$ cat src/rtl/pipe_trace_buffer.sv
// rtl/pipe_trace_buffer.sv - circular pipeline-register trace buffer with arm/trigger/post capture and readout
// Optional PIPE_TRACE_FILTER_EN: record only cycles where any ch_valid bit is set.
module pipe_trace_buffer #(
  parameter int CH_WIDTH = 32,
  parameter int NUM_CH   = 4,
  parameter int DEPTH    = 16,
  parameter int CYCLE_W  = 32
) (
  input  logic                                    CLK,
  input  logic                                    RST,
  input  logic [NUM_CH*CH_WIDTH-1:0]              ch_data,
  input  logic [NUM_CH-1:0]                       ch_valid,
  input  logic                                    arm,
  input  logic                                    trig,
  input  logic [$clog2(DEPTH):0]                  post_trig,
  input  logic [CYCLE_W-1:0]                      stop_cycle,
  input  logic                                    rd_en,
  output logic [CYCLE_W+NUM_CH+NUM_CH*CH_WIDTH-1:0] rd_data,
  output logic                                    rd_valid,
  output logic                                    rd_empty,
  output logic [CYCLE_W-1:0]                      cycle_count,
  output logic [1:0]                              state,
  output logic                                    halt
);

  localparam int AW = $clog2(DEPTH);
  localparam int PW = AW + 1;
  localparam int EW = CYCLE_W + NUM_CH + NUM_CH * CH_WIDTH;

  typedef enum logic [1:0] {S_IDLE = 2'd0, S_ARMED = 2'd1, S_POST = 2'd2, S_DONE = 2'd3} state_t;

  state_t         cur, nxt;
  logic [EW-1:0]  mem [DEPTH];
  logic [AW-1:0]  wr_ptr, rd_ptr;
  logic [PW-1:0]  count, post_cnt, post_load;
  logic           sample_ok, halt_hit, halt_now;
  logic           do_write, do_read, load_post;

`ifdef PIPE_TRACE_FILTER_EN
  assign sample_ok = |ch_valid;
`else
  assign sample_ok = 1'b1;
`endif

  // halt_hit fires once; afterwards the sticky flag keeps the counter frozen
  assign halt_hit  = (stop_cycle != '0) && (cycle_count == stop_cycle) && !halt;
  assign halt_now  = halt | halt_hit;
  assign post_load = (post_trig > PW'(DEPTH)) ? PW'(DEPTH) : post_trig;
  assign rd_empty  = (count == '0) || (cur != S_DONE);
  assign state     = cur;

  always_ff @(posedge CLK) begin
    if (RST) cur <= S_IDLE;
    else     cur <= nxt;
  end

  always_comb begin
    nxt       = cur;
    do_write  = 1'b0;
    do_read   = 1'b0;
    load_post = 1'b0;
    case (cur)
      S_IDLE: begin
        if (arm) nxt = S_ARMED;
      end
      S_ARMED: begin
        do_write = sample_ok;
        if (halt_now) begin
          nxt = S_DONE;
        end else if (trig) begin
          load_post = 1'b1;
          nxt       = (post_load == '0) ? S_DONE : S_POST;
        end
      end
      S_POST: begin
        do_write = sample_ok;
        if (halt_now || post_cnt == '0 || (sample_ok && post_cnt == PW'(1)))
          nxt = S_DONE;
      end
      S_DONE: begin
        do_read = rd_en && (count != '0);
        if (count == '0 && !do_read) nxt = S_IDLE;
      end
      default: nxt = S_IDLE;
    endcase
  end

  always_ff @(posedge CLK) begin
    if (do_write) mem[wr_ptr] <= {cycle_count, ch_valid, ch_data};
  end

  always_ff @(posedge CLK) begin
    if (RST) begin
      wr_ptr      <= '0;
      rd_ptr      <= '0;
      count       <= '0;
      post_cnt    <= '0;
      rd_data     <= '0;
      rd_valid    <= 1'b0;
      cycle_count <= '0;
      halt        <= 1'b0;
    end else begin
      rd_valid <= do_read;
      if (!halt_now) cycle_count <= cycle_count + 1'b1;
      if (halt_hit)  halt <= 1'b1;
      if (cur == S_IDLE && arm) begin
        wr_ptr <= '0;
        rd_ptr <= '0;
        count  <= '0;
      end
      // a full buffer drops its oldest entry so readout stays oldest-first
      if (do_write) begin
        wr_ptr <= wr_ptr + 1'b1;
        if (count == PW'(DEPTH)) rd_ptr <= rd_ptr + 1'b1;
        else                     count  <= count + 1'b1;
      end
      if (do_read) begin
        rd_data <= mem[rd_ptr];
        rd_ptr  <= rd_ptr + 1'b1;
        count   <= count - 1'b1;
      end
      if (load_post)
        post_cnt <= post_load;
      else if (cur == S_POST && do_write && post_cnt != '0)
        post_cnt <= post_cnt - 1'b1;
    end
  end

endmodule

$ cat config.mk
export PLATFORM = asap7
export DESIGN_NAME = pipe_trace_buffer
export DESIGN_NICKNAME = d
export VERILOG_FILES = /design/src/rtl/pipe_trace_buffer.sv
export SDC_FILE = /design/constraint.sdc
export NUM_CORES = 2
export LEC_CHECK = 0
export ABC_AREA = 1
export BUFFER_PORTS_ARGS = -buffer_cell BUFx2_ASAP7_75t_R
export CORE_ASPECT_RATIO = 0.9
export CORE_UTILIZATION = 62
export CORNER = TC
export CTS_CLUSTER_DIAMETER = 50
export DETAILED_ROUTE_END_ITERATION = 16
export PLACE_DENSITY = 0.81
export SLEW_MARGIN = 15
export SYNTH_ARGS = -nofsm -noshare
export SYNTH_HDL_FRONTEND = slang
export SYNTH_SLANG_ARGS = --single-unit
$ cat constraint.sdc
# times in ps, capacitances in fF
create_clock -name CLK -period 350 [get_ports CLK]
set_input_delay 35 -clock CLK [delete_from_list [all_inputs] [get_ports CLK]]
set_output_delay 35 -clock CLK [all_outputs]
set_load 2 [all_outputs]
==> flow_metrics.tcl <==
set metrics [dict create \
    grt_overflow_total 0 \
    synth_common_cells "AO21x1 (3531), DFFHQNx1 (2842), NAND2x1 (2530)" \
    final_max_slew_viol_count 0 \
    multi_input_area_um2 916 \
    die_w_um 59.7 \
    clock_sinks 2842 \
    vias 134000 \
    startpoint_type "flip-flop" \
    fp.dieH_um 54.0 \
    async_reset_ff_frac 0 \
    ys_types 39 \
    maxSlewHeadroom 0.195 \
    yosysWarningCount 1 \
    finalHoldViolations 0 \
    fin_worst_skew_ps 11.4 \
    yosysMostFrequentCell "AO21x1" \
    htreeDepth 4 \
    utilization 0.682 \
    viasPerCell 8.67 \
    ir_drop_mv 7.16 \
    setup_viol 411 \
    avgSynthCellArea_um2 0.131 \
    violations "setup timing" \
    setup.worst_path.end_class "flip-flop" \
    fill_cells 13800 \
    ys_ff_latch 2842 \
    post_route_cells_drive_above_1_share 0.319 \
    insertedDiodeCount 0 \
    seq_area_um2 829 \
    clockBufferDepth 4 \
    fp.coreArea_mm2 0.00299 \
    nNetsFinal 14900 \
    grt_start_max_net_pins 125 \
    die_area_mm2 0.00322 \
    worstMarginPinSlew_ps 258 \
    final_area_mm2 0.00204 \
    place_area_mm2 0.00188 \
    min_path_type "in2reg" \
    drc 0 \
    start_util 0.622 \
    grt_pass1_vias 120000 \
    cts_buffers 150 \
    synthDominantCellAreaShare 0.445 \
    status "complete, but fails checks" \
    rsz0062_at_grt "true" \
    grt_pass1_wl_mm 66.7 \
    fmax_mhz 2630 \
    ys_top_cells_by_area "DFFHQNx1 (45%), AO21x1 (17%), OA21x2 (14%)" \
    synth_ff_type "DFFHQNx1" \
    cts_root_buffer "BUFx16f" \
    cts_tree "built" \
    port_buffers 374 \
    synth_nets 14400 \
    finalWeightedCongestion 0.585 \
    ys_seq_area_frac 0.445 \
    netlist_instances 14200 \
    rows 192 \
    grt_usage 0.159 \
    clock_latency_ps 121 \
    drtPass1Iterations 7 \
    crit_required_ps 453 \
    worst_hold_slack_ps 24.8 \
    synth.largest_area_cell "DFFHQNx1" \
    critical_path_class "reg2reg" \
    syn_area_mm2 0.00186 \
    area_growth_syn_to_layout_pct 9.63 \
    period_needed_ps 380 \
    leakage_nw 2230 \
    cap_viol_max_count 0 \
    finalCritPeriodShare 1.09 \
    cts.clk_slew.worst_paths_ps 18 \
    detail-route-antenna-nets 0 \
    crit_fanout 52 \
    routed_wl_mm 45.3 \
    drt_iter0_drc 3069 \
    powerDensity_mw_per_mm2 13400 \
    arrival_ps 483 \
    ios 375 \
    wl_per_cell_um 2.93 \
    place.detailed.hpwl_mm 27.8 \
    setup_slack_ps -29.9 \
]
-- path summary, 6_finish.rpt --
path	slack (ps)	end	cells after the start	start
worst max-delay path	-30	rd_data[3]	10	rd_ptr[0]
worst min-delay path	25	mem[4][97]	6	ch_data[97]
worst max register to register	-30	rd_data[3]	10	rd_ptr[0]
worst min register to register	62	post_cnt[0]	1	post_cnt[0]
-- cell families (layout without fill, tap and decap cells) --
family                    Yosys count  in the layout  synth area share
AOI/OAI and AO/OA                6563           6563             0.338
and+or+nand+nor                  3141           3141             0.149
DFF                              2842           2842             0.445
buffers and inverters            1603           2293            0.0628
xor gates and xnor gates           54             54           0.00466
-- final cells by class --
| class | count | area share |
|---|---|---|
| Clock buffer | 233 | 0.0394 |
| Timing Repair Buffer | 1784 | 0.0890 |
| Inverter | 236 | 0.00535 |
| Tap cell | 578 | 0.00826 |
| Sequential cell | 2842 | 0.406 |
| Multi-Input combinational cell | 9758 | 0.449 |
| Clock inverter | 40 | 0.00242 |
-- layout by cell type, fill, tap and decap left out, types with 4 or more instances in the layout --
cell,instances
INVx1,213
AO21x1,3530
OR3x1,11
BUFx10,42
AND2x2,74
BUFx4,6
NAND3x1,5
BUFx24,166
DFFHQNx3,4
NAND2x2,35
INVx5,11
NOR2x2,4
AOI211x1,50
NAND2x1,2511
XOR2x2,43
INVx2,13
AOI21x1,476
BUFx2,1032
DFFHQNx1,2837
NOR2x1,394
XNOR2x2,10
OAI21x1,15
BUFx4f,49
BUFx6f,301
BUFx16f,30
CKINVDCx12,4
INVx3,26
BUFx3,323
OA211x2,4
BUFx12f,64
AND3x1,79
OA21x2,2481
OR4x1,13
-- metal layers --
layer | part of all wire | routed length (µm) | vias up | track usage
M1 | - | - | 49000 | -
M2 | 0.34 | 15400 | 73800 | 0.384
M3 | 0.50 | 22500 | 10500 | 0.335
M4 | 0.14 | 6510 | 826 | 0.0322
M5 | 0.020 | 908 | 17 | 0.0216
M6 | 0.00053 | 24 | 0 | 0
M7 | 0 | 0 | - | 0
-- report_power, final --
group,internal (mW),leakage [nW],switching (mW),total (mW)
combinational,3.30,1470,2.49,5.79
sequential,12.0,625,0.879,12.9
clock,5.18,134,3.49,8.67
-- through the flow --
stage	setup TNS, ps	setup slack, ps	cells	power [mW]
after floorplan	0	32.4	14200	17.9
after global placement	-195	-7.48	14500	18.6
after detailed placement	-0.804	-0.327	14500	18.7
after CTS	-0.131	-0.131	15400	27.2
after global routing	-8450	-30.0	15500	27.8
final	-2751	-29.9	15500	27.3
-- registers in the layout, indices dropped and copies added (netlist names) --
| signal | count |
|---|---|
| wr_ptr | 4 |
| mem | 2624 |
| halt | 1 |
| cycle_count | 32 |
| count | 5 |
| state | 2 |
| post_cnt | 5 |
| rd_valid | 1 |
| rd_ptr | 4 |
| rd_data | 164 |
-- worst max-delay path, stage by stage (launching register included) --
cell      delay [ps]
DFFHQNx3          78
INVx5             16
BUFx3             23
BUFx12f           21
BUFx10            41
AO21x1            40
AO21x1            22
AO21x1            25
AOI21x1           15
NOR2x1            21
AOI21x1           14
-- what timing repair did --
item	CTS	global route
resized for setup	38	221
cloned	0	39
endpoints found under the setup margin	44	865
setup buffers	12	47
pin swaps	3	53
hold endpoints to repair	2198	0
hold buffers	640	0
Power figures use the tool's default switching activity.
